File: src/rtl/rr_arbiter4_pkg.sv
// Shared types and helpers for the 4-way round-robin packet arbiter.
// Holds the state encoding, default data width and the rotating pick function.
package rr_arbiter4_pkg;

    localparam int unsigned WORD = 64;

    typedef enum logic {
        IDLE = 1'b0,
        BUSY = 1'b1
    } state_t;

    // First requester with valid set, scanning start, start+1, ... with 2-bit wrap.
    function automatic logic [1:0] rr_pick(input logic [3:0] valid, input logic [1:0] start);
        logic [1:0] idx;
        logic [1:0] res;
        logic       found;
        res   = start;
        found = 1'b0;
        for (int i = 0; i < 4; i++) begin
            idx = start + 2'(i);
            if (!found && valid[idx]) begin
                res   = idx;
                found = 1'b1;
            end
        end
        return res;
    endfunction

endpackage

File: src/rtl/mux4.sv
// Plain 4:1 data multiplexer used as the shared output path of the arbiter.
module mux4 #(
    parameter int unsigned SIZE = 64
) (
    input  logic [SIZE-1:0] a,
    input  logic [SIZE-1:0] b,
    input  logic [SIZE-1:0] c,
    input  logic [SIZE-1:0] d,
    input  logic [1:0]      sel,
    output logic [SIZE-1:0] out
);

    always_comb begin
        unique case (sel)
            2'd0:    out = a;
            2'd1:    out = b;
            2'd2:    out = c;
            default: out = d;
        endcase
    end

endmodule

File: src/rtl/rr_arbiter4.sv
// Round-robin packet arbiter: grants whole packets from 4 requesters onto one
// valid/ready output port, with a watchdog that releases a stalled owner.
module rr_arbiter4
    import rr_arbiter4_pkg::*;
#(
    parameter int unsigned SIZE    = WORD,
    parameter int unsigned TIMEOUT = 16
) (
    input  logic            clk,
    input  logic            rst_n,
    input  logic [3:0]      req_valid,
    input  logic [3:0]      req_last,
    input  logic [SIZE-1:0] req_data_a,
    input  logic [SIZE-1:0] req_data_b,
    input  logic [SIZE-1:0] req_data_c,
    input  logic [SIZE-1:0] req_data_d,
    output logic [3:0]      req_ready,
    output logic            out_valid,
    input  logic            out_ready,
    output logic [SIZE-1:0] out_data,
    output logic            out_last,
    output logic [3:0]      grant,
    output logic [1:0]      sel,
    output logic            timeout_err
);

    localparam int unsigned WDW = (TIMEOUT > 0) ? $clog2(TIMEOUT + 1) : 1;
    localparam logic [WDW-1:0] WDOG_LAST = WDW'(TIMEOUT - 1);

    state_t         state;
    logic [1:0]     ptr;
    logic [WDW-1:0] wdog;

    logic       busy;
    logic       xfer;
    logic [1:0] owner_next;
    logic [1:0] idle_pick;
    logic [1:0] chain_pick;

    always_comb begin
        busy       = (state == BUSY);
        out_valid  = busy & req_valid[sel];
        out_last   = busy & req_last[sel];
        xfer       = out_valid & out_ready;
        req_ready  = grant & {4{xfer}};
        owner_next = sel + 2'd1;
        idle_pick  = rr_pick(req_valid, ptr);
        // Back-to-back pick starts just past the finishing owner, making it lowest priority.
        chain_pick = rr_pick(req_valid, owner_next);
    end

    mux4 #(.SIZE(SIZE)) u_mux4 (
        .a   (req_data_a),
        .b   (req_data_b),
        .c   (req_data_c),
        .d   (req_data_d),
        .sel (sel),
        .out (out_data)
    );

    always_ff @(posedge clk or negedge rst_n) begin
        if (!rst_n) begin
            state       <= IDLE;
            grant       <= '0;
            sel         <= '0;
            ptr         <= '0;
            wdog        <= '0;
            timeout_err <= 1'b0;
        end else begin
            timeout_err <= 1'b0;
            unique case (state)
                IDLE: begin
                    if (|req_valid) begin
                        state <= BUSY;
                        sel   <= idle_pick;
                        grant <= 4'b0001 << idle_pick;
                        wdog  <= '0;
                    end
                end
                BUSY: begin
                    if (xfer) begin
                        wdog <= '0;
                        if (out_last) begin
                            ptr <= owner_next;
                            if (|req_valid) begin
                                sel   <= chain_pick;
                                grant <= 4'b0001 << chain_pick;
                            end else begin
                                state <= IDLE;
                                grant <= '0;
                            end
                        end
                    end else if (TIMEOUT > 0) begin
                        if (wdog == WDOG_LAST) begin
                            state       <= IDLE;
                            grant       <= '0;
                            ptr         <= owner_next;
                            wdog        <= '0;
                            timeout_err <= 1'b1;
                        end else if (wdog != '1) begin
                            wdog <= wdog + 1'b1;
                        end
                    end
                end
                default: ;
            endcase
        end
    end

endmodule
File: config.mk
export PLATFORM = asap7
export DESIGN_NAME = rr_arbiter4
export DESIGN_NICKNAME = d
export VERILOG_FILES = /design/src/rtl/rr_arbiter4_pkg.sv /design/src/rtl/mux4.sv /design/src/rtl/rr_arbiter4.sv
export SDC_FILE = /design/constraint.sdc
export NUM_CORES = 1
export LEC_CHECK = 0
export ABC_AREA = 1
export BUFFER_PORTS_ARGS = -buffer_cell BUFx4_ASAP7_75t_R
export CORE_MARGIN = 2
export CORE_UTILIZATION = 40
export CORNER = WC
export CTS_CLUSTER_SIZE = 14
export DETAILED_ROUTE_END_ITERATION = 10
export HOLD_SLACK_MARGIN = 6.0
export PLACE_DENSITY_LB_ADDON = 0.3
export RECOVER_POWER = 25
export SYNTH_ARGS = -nofsm -noshare
export SYNTH_HDL_FRONTEND = slang
export SYNTH_SLANG_ARGS = --single-unit
File: constraint.sdc
# times in ps, capacitances in fF
create_clock -name clk -period 500 [get_ports clk]
set_input_delay 50 -clock clk [delete_from_list [all_inputs] [get_ports clk]]
set_output_delay 50 -clock clk [all_outputs]
set_load 0.5 [all_outputs]
Word-level counts from Yosys, hierarchy flattened:

Cells that the tools add are included.

* equal/unequal tests: 12
* divide/modulo/power cells: 0
* reductions and logical operators: 19
* bitwise gates (word level): 5
* shifts and indexed selects: 2
* multiply operators: 0
* mux-type cells: 60
* $lt $le $gt $ge: 9
* add/subtract/negate cells: 8

Operator list (number)
* $pmux W64 S3: 1
* $lt A2 B3 Y1 const B: 9
* $mux W2: 13
* $mux W1: 23
* $bmux W1 S2: 10
* $mux W4: 5
* $mux W5: 4
* $pmux W5 S2: 1
* $add A2 B2 Y2 const B: 4
* $pmux W4 S2: 1
* $shl A1 B2 Y4 const A: 2
* $add A2 B1 Y2 const B: 3
* $logic_and A1 B1 Y1: 6
* $logic_not A1 Y1: 6
* $ne A2 B2 Y1 const B: 3
* $reduce_and A3 Y1: 2
* $add A5 B1 Y5 const B: 1
* $eq A5 B4 Y1 const B: 1
* $ne A5 B5 Y1 const B: 1
* $and A4 B4 Y4: 1
* $ne A2 B1 Y1 const B: 2
* $ne A4 B1 Y1 const B: 1
* $pmux W2 S2: 1
* $reduce_and A4 Y1: 1
* 11 further kinds: 13

* bits of input ports: 267
* memory bits (read-only): 0
* register bits: 15
* memories: 0
* output and inout bits: 77
* latch bits: 0
* logic and storage cells: 121
* RAM bits: 0

Depth between registers and ports, before layout:

Gate-level depths: netlist (run 1).

* depth after elaboration: 18
* gate-level depth with buffers: 13

Hierarchy:

From an unflattened synthesis (run 1), not the netlist that was laid out.

* cell total of the unflattened synthesis: 927
* area, all modules: 100.092 µm²

Modules (own cells, without submodules)
* mux4: times used 1, seq. area each 0.000 µm², cells each 698, area an instance 73.731 µm²
* rr_arbiter4: times used 1, seq. area each 5.686 µm², cells each 229, area an instance 26.361 µm²

Worst setup path before layout (run 1):

OpenSTA, ideal clock, no wires.

* path kind: reg-to-reg
* start point: register sel[0]
* end point: register sel[1]
* period minus slack after synthesis: 475.0 ps
* arrival: 438.5 ps
* path slack: 25.0 ps
* stages on the path, launching flop included: 12
* path buffers: 1
* cell sequence: DFFASRHQNx1 > INVx3 > NAND2x1 > AO21x2 > NAND2x2 > AND3x1 > BUFx6f > INVx4 > NOR2x2 > OAI21x1 > AND2x4 > AOI21x1

* cells in the longest elaborated chain, start to end: 17

Ends and longest elaborated chain
* start, declared: line rr_arbiter4.sv:23 `output logic [1:0] sel,`
* start signal, assigned: line rr_arbiter4.sv:75 `sel <= idle_pick;`
* start signal, assigned: line rr_arbiter4.sv:86 `sel <= chain_pick;`
* parallel branches: the longest is 17 deep, another holds $add A2 B1 Y2

Parallel ways; which one is timed is not known. The select of a mux whose other input is x is not followed.
A chain may end at the register's enable or synchronous reset.

Worst setup path in the final report (run 1):

* start point: register sel[0]
* end point: output port out_last

* cells in the longest elaborated chain, start to end: 3

Ends and longest elaborated chain
* $bmux W1 S2: line rr_arbiter4.sv:43 `out_last = busy & req_last[sel];`
* $mux W1 (not written as such): line rr_arbiter4.sv:43
* $and A1 B1 Y1: line rr_arbiter4.sv:43
* end, declared: line rr_arbiter4.sv:21 `output logic out_last,`

Every way passes these cells. The select of a mux whose other input is x is not followed.

==> metrics.txt, run 1 <==
worst min path class=input port to asynchronous set/reset pin; unrepaired setup endpoints after global routing=true; FMAX=1.92 GHz; post-route total power=0.000817 W; initial core utilization=41.2%; DRC=0; XOR/XNOR Fraction of Synth Area=2.08%; status=complete, but fails checks; minimum clock period=522 ps; vias=6244; TritonCTS clock tree=built; wire length per cell=3.34 um; Congestion Overflow GR=0; DR WL M3=1.18 mm; crit end category=primary output; Post-Syn Area per Cell=0.122 um2; WS Path Type=flop to primary output; crit-path max FO=5; post-route antenna net violation count=0; die width=14.7 um; Simple-Gate Fraction of Synth Area=19.3%; post-synth top area share=20.2%; total CTS buffers=3; pre-CTS setup slack=7.26 ps; share of layout cells above drive strength 1=60.8%; max_cap viols=0; Die Area=217 um2; critical path startpoint category=flop; IO Port Bufs=343; max-slew violations=0; worst-case clock buffer depth=2; clk slew on worst S/H paths=29 ps; Yosys top cell by area=AO221x1; Cell variety after synth=33; Syn Inst Count=378; fin worst setup slack=-22.0 ps; Compound-Gate Fraction of Synth Area=54.3%; first-pass GRT wire length=3.75 mm; wl on M2=705 um; Hold WS=19.2 ps; crit share post-route=104%; Root Driver=BUFx4; Lkg Pwr=1090 nW; Layout area overhead=88.0%; most frequent cells in the layout=BUFx4, AO22x1, AO221x1; Worst Path Arrival=472 ps; cell area after placement=83.1 um2; GR Util All Layers=14.4%; Final Hold Violating Endpoints=0; commonest non-fill, non-tap cell in the layout=BUFx4; CORE AREA=112 um2; Worst Clk Skew=3.47 ps; Pre-antenna DRT Iters=4; worst IR drop on VDD=4.71 mV; site row count=39; pwr dens=9420 nW/um2; 1st-iter DRT viols=196; via density per instance=7.51; largest family of logic cells by synthesized area=compound AO/OA/AOI/OAI gates; M4 wire length=548 um; WP data required=450 ps; register area share after synthesis=12.3%; clk sinks=15; synthesized area=46.2 um2; flops & latches, synth=15; FF-to-FF path depth=13; Slew HR=60.3%; Worst-Skew Late Latency=72 ps; fin nets=1021; via count of the first global-routing pass=5694; Setup-failing EPs final=74; failing checks=setup timing; WL final=2.78 mm; placed wire-length estimate=2.37 mm; top-level port count=344; FILL cells=574; ANT cells=0; largest cells by area after synthesis=AO221x1, AO22x1, DFFASRHQNx1, AOI21x1, OAI21x1; H-tree depth=1; Routability Congestion=0.611; final setup TNS=-762 ps; post-route cell area=86.8 um2; largest net degree at the start of global routing=33; adder-cell share of the synthesized area=0%; Slew @ Worst Pin=127 ps; Die Height=14.7 um; synth warn=1
routing by layer:
| metal | up-vias | share of wire, % | global-route usage (%) |
|---|---|---|---|
| M1 | 2199 | - | - |
| M4 | 230 | 20 | 10.4 |
| M5 | 0 | 12 | 9.90 |
| M3 | 681 | 43 | 27.5 |
| M7 | - | 0 | 0 |
| M2 | 3134 | 25 | 23.8 |
| M6 | 0 | 0 | 0 |
synthesized netlist by cell type, drive strengths merged:
master,count
AND2,18
AND3,3
AND5,1
AO21,9
AO22,65
AO221,64
AO32,2
AOI21,23
AOI221,1
BUF,39
DFFASRHQN,15
INV,37
NAND2,32
NAND3,7
NOR2,26
OA21,4
OA211,1
OA22,1
OAI21,22
OR4,1
TIEHI,1
XNOR2,1
XOR2,5
area by class of cell:
type | instances | area (um2) | area share, %
clock buffer | 4 | 0.510 | 0.588
inverter | 37 | 1.90 | 2.18
multi-input combinational | 286 | 35.3 | 40.6
sequential | 15 | 5.69 | 6.55
tap | 78 | 2.27 | 2.62
tie | 15 | 0.656 | 0.756
timing repair buffer | 396 | 40.5 | 46.7
report_power, final:
group / switching [W] / internal, W / total (W)
Combinational: 0.000329 / 0.000410 / 0.000740
Sequential: 0.00000982 / 0.0000433 / 0.0000532
Clock: 0.00000952 / 0.0000150 / 0.0000245
state kept, by name (all words and copies together), names as in the netlist:
signal,count
wdog,5
grant,4
ptr,2
sel,2
busy,1
timeout_err,1
stage by stage:
step,cells,utilization (%)
after floorplan,392,-
after global placement,806,74.2
after detailed placement,806,74.2
after CTS,828,76.9
after global routing,831,77.5
final,831,77.5
final timing paths:
path	start	slack, ps	endpoint
worst min-delay path	rst_n	19	sel[0]
worst min register to register	grant[1]	107	grant[1]
min in group clk	out_ready	64	wdog[0]
max in group asynchronous	rst_n	408	wdog[2]
worst max register to register	sel[0]	-17	grant[2]
worst max-delay path	sel[0]	-22	out_last
kinds of logic (layout without fill, tap and decap cells):
group           count (synthesis)  count (layout)
buf+inv                        76             437
other cells                     1              15
xor+xnor                        6               6
simple gates                   88              88
flops                          15              15
compound gates                192             192
what timing repair did:
item                       in CTS  in global routing
resized for setup              40                  8
setup endpoints to repair      69                 78
hold buffers                    3                  0
pin swaps                      15                  9
setup buffers                  10                  1
hold endpoints to repair       15                  0
gates cloned                    5                  2
critical path, stage by stage, from the launching register on:
cell,delay [ps]
DFFASRHQNx1,103
BUFx3,46
BUFx3,32
NOR2x2,29
AO22x2,49
AOI221x1,62
NOR2x1,40
BUFx4f,36
(Power assumes the default switching activity.)
==> run 2, diff against run 1 <==
Settings changed: BUFFER_PORTS_ARGS -buffer_cell BUFx4_ASAP7_75t_R to -buffer_cell BUFx2_ASAP7_75t_R, SETUP_SLACK_MARGIN from default to 10.0.
==> metrics.txt, run 2 (synthesized netlist as in run 1, its figures left out) <==
FF-to-FF setup slack=-4 ps; fin worst setup slack=-11.6 ps; clk slew on worst S/H paths=31 ps; Reg with most FFs=wdog; first-pass GRT wire length=3.89 mm; site row count=39; die width=14.7 um; share of layout cells above drive strength 1=71.0%; DRC=0; Crit path top cell by count=BUFx3; via density per instance=7.62; max reg flops=5; post-route total power=0.000896 W; crit end category=primary output; slowest stage delay, CP=113 ps; Congestion Overflow GR=0; ANT cells=0; initial core utilization=41.2%; via count of the first global-routing pass=6065; Worst Clk Skew=3.22 ps; FMAX=1.95 GHz; Final Hold Violating Endpoints=0; CORE AREA=112 um2; IO Port Bufs=343; unrepaired setup endpoints after global routing=true; max-slew violations=0; fin nets=1054; post-route cell area=84.7 um2; minimum clock period=512 ps; CP delay by family, top=buffers and inverters; CP cell instances=BUFx3, BUFx6f, AND2x6, BUFx12f, AO22x2, AO221x1, BUFx3; max_cap viols=0; cell with the largest stage delay on the worst path=DFFASRHQNx1; Worst-Skew Late Latency=73 ps; TritonCTS clock tree=built; WL final=2.89 mm; Routability Congestion=0.627; status=complete, but fails checks; commonest non-fill, non-tap cell in the layout=BUFx2; largest net degree at the start of global routing=33; crit-path max FO=6; dpl cells=798; Layout area overhead=83.4%; 1st-iter DRT viols=240; vias=6583; post-route antenna net violation count=0; worst IR drop on VDD=5.07 mV; placed wire-length estimate=2.25 mm; most frequent cells in the layout=BUFx2, BUFx3, AO221x1; Slew @ Worst Pin=133 ps; largest registers=wdog (5), grant (4); WS Path Type=flop to primary output; worst min path class=input port to asynchronous set/reset pin; clk sinks=15; Worst Path Arrival=462 ps; final cell count without fillers=864; buffers and inverters on the worst path=4; worst-case clock buffer depth=2; pre-CTS setup slack=-9.38 ps; failing checks=setup timing; Pre-antenna DRT Iters=4; H-tree depth=1; Die Height=14.7 um; Die Area=217 um2; total CTS buffers=3; top-level port count=344; Setup-failing EPs final=72; wire length per cell=3.34 um; crit share post-route=102%; critical path startpoint category=flop; Lkg Pwr=1090 nW; Slew HR=58.5%; pwr dens=10600 nW/um2; WP data required=450 ps; GR Util All Layers=14.8%; cell area after placement=72.4 um2; Root Driver=BUFx4
[run 2: final cells by class]
type                       instances  area (um2)
tap                               78        2.27
multi-input combinational        287        36.9
sequential                        15        5.69
clock buffer                       4       0.510
fill                             518        27.4
timing repair buffer             428        36.8
inverter                          37        1.90
tie                               15       0.656
[run 2: where the power goes]
part            total, W  internal [W]  leakage (nW)  switching (W)
clock network  0.0000251     0.0000150          9.19      0.0000100
registers      0.0000526     0.0000433          35.4     0.00000931
logic           0.000818      0.000450          1050       0.000368
total           0.000896      0.000508          1090       0.000387
[run 2: layer usage]
metal,GRT usage (%),wire [um],vias to the layer above
M1,-,-,2266
M2,25.5,754,3294
M3,28.9,1250,797
M4,9.07,543,224
M5,9.86,343,2
M6,0,0,0
M7,0,0,-
[run 2: per-stage QoR]
stage | setup TNS, ps | utilization [%] | hold WS (ps)
2_1_floorplan | 0 | - | 21.8
3_3_place_gp | 0 | 64.6 | 70.0
3_5_place_dp | -30.5 | 64.6 | 70.8
4_1_cts | -5.51 | 73.3 | 7.70
5_1_grt | -1245 | 75.6 | 7.67
6_report | -472 | 75.6 | 8.16
[run 2: path summary, 6_finish.rpt]
path / start / cells past startpoint / end
worst max-delay path: sel[1] / 7 / out_data[4]
worst min-delay path: rst_n / 2 / wdog[1]
worst max register to register: sel[0] / 12 / sel[1]
worst min register to register: grant[0] / 2 / grant[0]
max in group asynchronous: rst_n / 2 / grant[3]
min in group clk: out_ready / 5 / wdog[0]
[run 2: repair_timing]
| item | 4_1_cts | 5_1_grt |
|---|---|---|
| cloned | 18 | 2 |
| setup endpoints to repair | 76 | 79 |
| endpoints found under the hold margin | 15 | 0 |
| gates resized for setup | 159 | 79 |
| hold buffers | 1 | 0 |
| pin swaps | 29 | 52 |
| setup buffers | 35 | 6 |
==> run 3, diff against run 2 <==
Settings changed: PLACE_DENSITY from default to 0.86, PLACE_DENSITY_LB_ADDON 0.3 to default.
==> metrics.txt, run 3 (synthesized netlist as in run 1, its figures left out) <==
FMAX=1.89 GHz; Congestion Overflow GR=0; placed wire-length estimate=2.27 mm; largest registers=wdog (5), grant (4); WP data required=544 ps; Worst Clk Skew=4.28 ps; fin worst setup slack=-29.3 ps; Routability Congestion=0.653; Root Driver=BUFx4; initial core utilization=41.2%; crit share post-route=106%; worst IR drop on VDD=5.88 mV; area of the multi-input gates=36.2 um2; max reg flops=5; clk sinks=15; wire length per cell=3.32 um; first-pass GRT wire length=3.54 mm; FF-to-FF Start=sel[0]; die width=14.7 um; DR WL M3=1.20 mm; M4 wire length=587 um; via count of the first global-routing pass=5659; Die Area=217 um2; top-level port count=344; WL final=2.83 mm; cell with the largest stage delay on the worst path=DFFASRHQNx1; worst-case clock buffer depth=2; share of layout cells above drive strength 1=68.8%; Slew HR=62.7%; WS Path Type=flop to flop; max-slew violations=0; post-route antenna net violation count=0; final core occ=74.0%; H-tree depth=1; Worst Path Arrival=573 ps; cell area after placement=72.2 um2; FF-to-FF setup slack=-29 ps; RR Endpoint=grant[2]; DRC=0; most frequent cells in the layout=BUFx2, BUFx3, AO221x1; Final Hold Violating Endpoints=0; minimum clock period=529 ps; max_cap viols=0; site row count=39; vias=6426; critical path startpoint category=flop; unrepaired setup endpoints after global routing=true; FILL cells=524; FF-to-FF path depth=14; FF/Latch Area=5.69 um2; commonest non-fill, non-tap cell in the layout=BUFx2; wl on M2=654 um; pwr dens=10500 nW/um2; Crit path top cell by count=NAND2x2; TritonCTS clock tree=built; Reg with most FFs=wdog; crit end category=flop; Worst-Skew Late Latency=72 ps; Lkg Pwr=1040 nW; CP cell instances=BUFx3, BUFx6f, BUFx6f, XOR2x2, INVx2, NAND2x2, NAND2x2, NAND2x2, INVx2, NAND2x1, OAI21x1, AOI21x1, NAND3x1, AOI21x1; fin nets=1043; worst min path class=input port to asynchronous set/reset pin; Setup-failing EPs final=68; Die Height=14.7 um; failing checks=setup timing; Layout area overhead=79.5%; post-route cell area=82.9 um2; ANT cells=0; GR Util All Layers=13.3%; status=complete, but fails checks; crit-path max FO=6; CORE AREA=112 um2; clk slew on worst S/H paths=29 ps; IO Port Bufs=343; Slew @ Worst Pin=119 ps; total CTS buffers=3; largest net degree at the start of global routing=65; via density per instance=7.53; slowest stage delay, CP=95 ps; 1st-iter DRT viols=241; Pre-antenna DRT Iters=4
run 3: layer usage:
metal  GRT usage, %  share of wire [%]  vias to the layer above
M3             23.9                 42                      794
M2             22.1                 23                     3151
M4             9.78                 21                      234
M5             10.8                 14                        4
M1                -                  -                     2243
M6            0.170              0.071                        0
M7                0                  0                        -
run 3: power breakdown:
part           internal, W  switching, W
Combinational     0.000435      0.000361
Clock           0.00000996    0.00000897
Sequential       0.0000433    0.00000914
Total             0.000489      0.000379
run 3: area by class of cell:
cell class                      instances  area share, %
Clock buffer                            4          0.458
Timing Repair Buffer                  418           43.2
Sequential cell                        15           6.86
Tie cell                               15          0.792
Tap cell                               78           2.75
Multi-Input combinational cell        286           43.7
Inverter                               37           2.23
run 3: timing repair:
| action | CTS | global route |
|---|---|---|
| setup buffers | 8 | 29 |
| cloned | 1 | 15 |
| pin swaps | 14 | 20 |
| hold buffers | 1 | 0 |
| resized for setup | 19 | 189 |
| hold endpoints to repair | 15 | 0 |
| setup endpoints to repair | 75 | 77 |
run 3: worst max-delay path: cells and delay by family, from the launching register on:
kind / cells / cell delay [ps]
buf+inv: 5 / 143
simple gates: 5 / 114
flops: 1 / 95
compound gates: 3 / 83
xor+xnor: 1 / 65
run 3: through the flow:
stage	cells	power, W	hold slack, ps	TNS (ps)	worst slack, ps
2_1_floorplan	392	0.000491	21.8	0	25.0
5_1_grt	853	0.000902	9.48	-1177	-43.4
6_report	853	0.000869	6.06	-647	-29.3
3_3_place_gp	795	0.000646	68.8	0	3.45
4_1_cts	809	0.000702	8.89	-915	-28.9
3_5_place_dp	795	0.000658	68.4	-28.5	-9.72
run 3: worst max path at each step:
stage	start	end	slack [ps]	cells past startpoint
floorplan	sel[0]	sel[1]	25	11
global placement	sel[0]	grant[3]	3	6
detailed placement	sel[0]	grant[1]	-10	11
CTS	sel[0]	sel[1]	-29	13
global route	sel[0]	grant[2]	-43	14
finish	sel[0]	grant[2]	-29	14
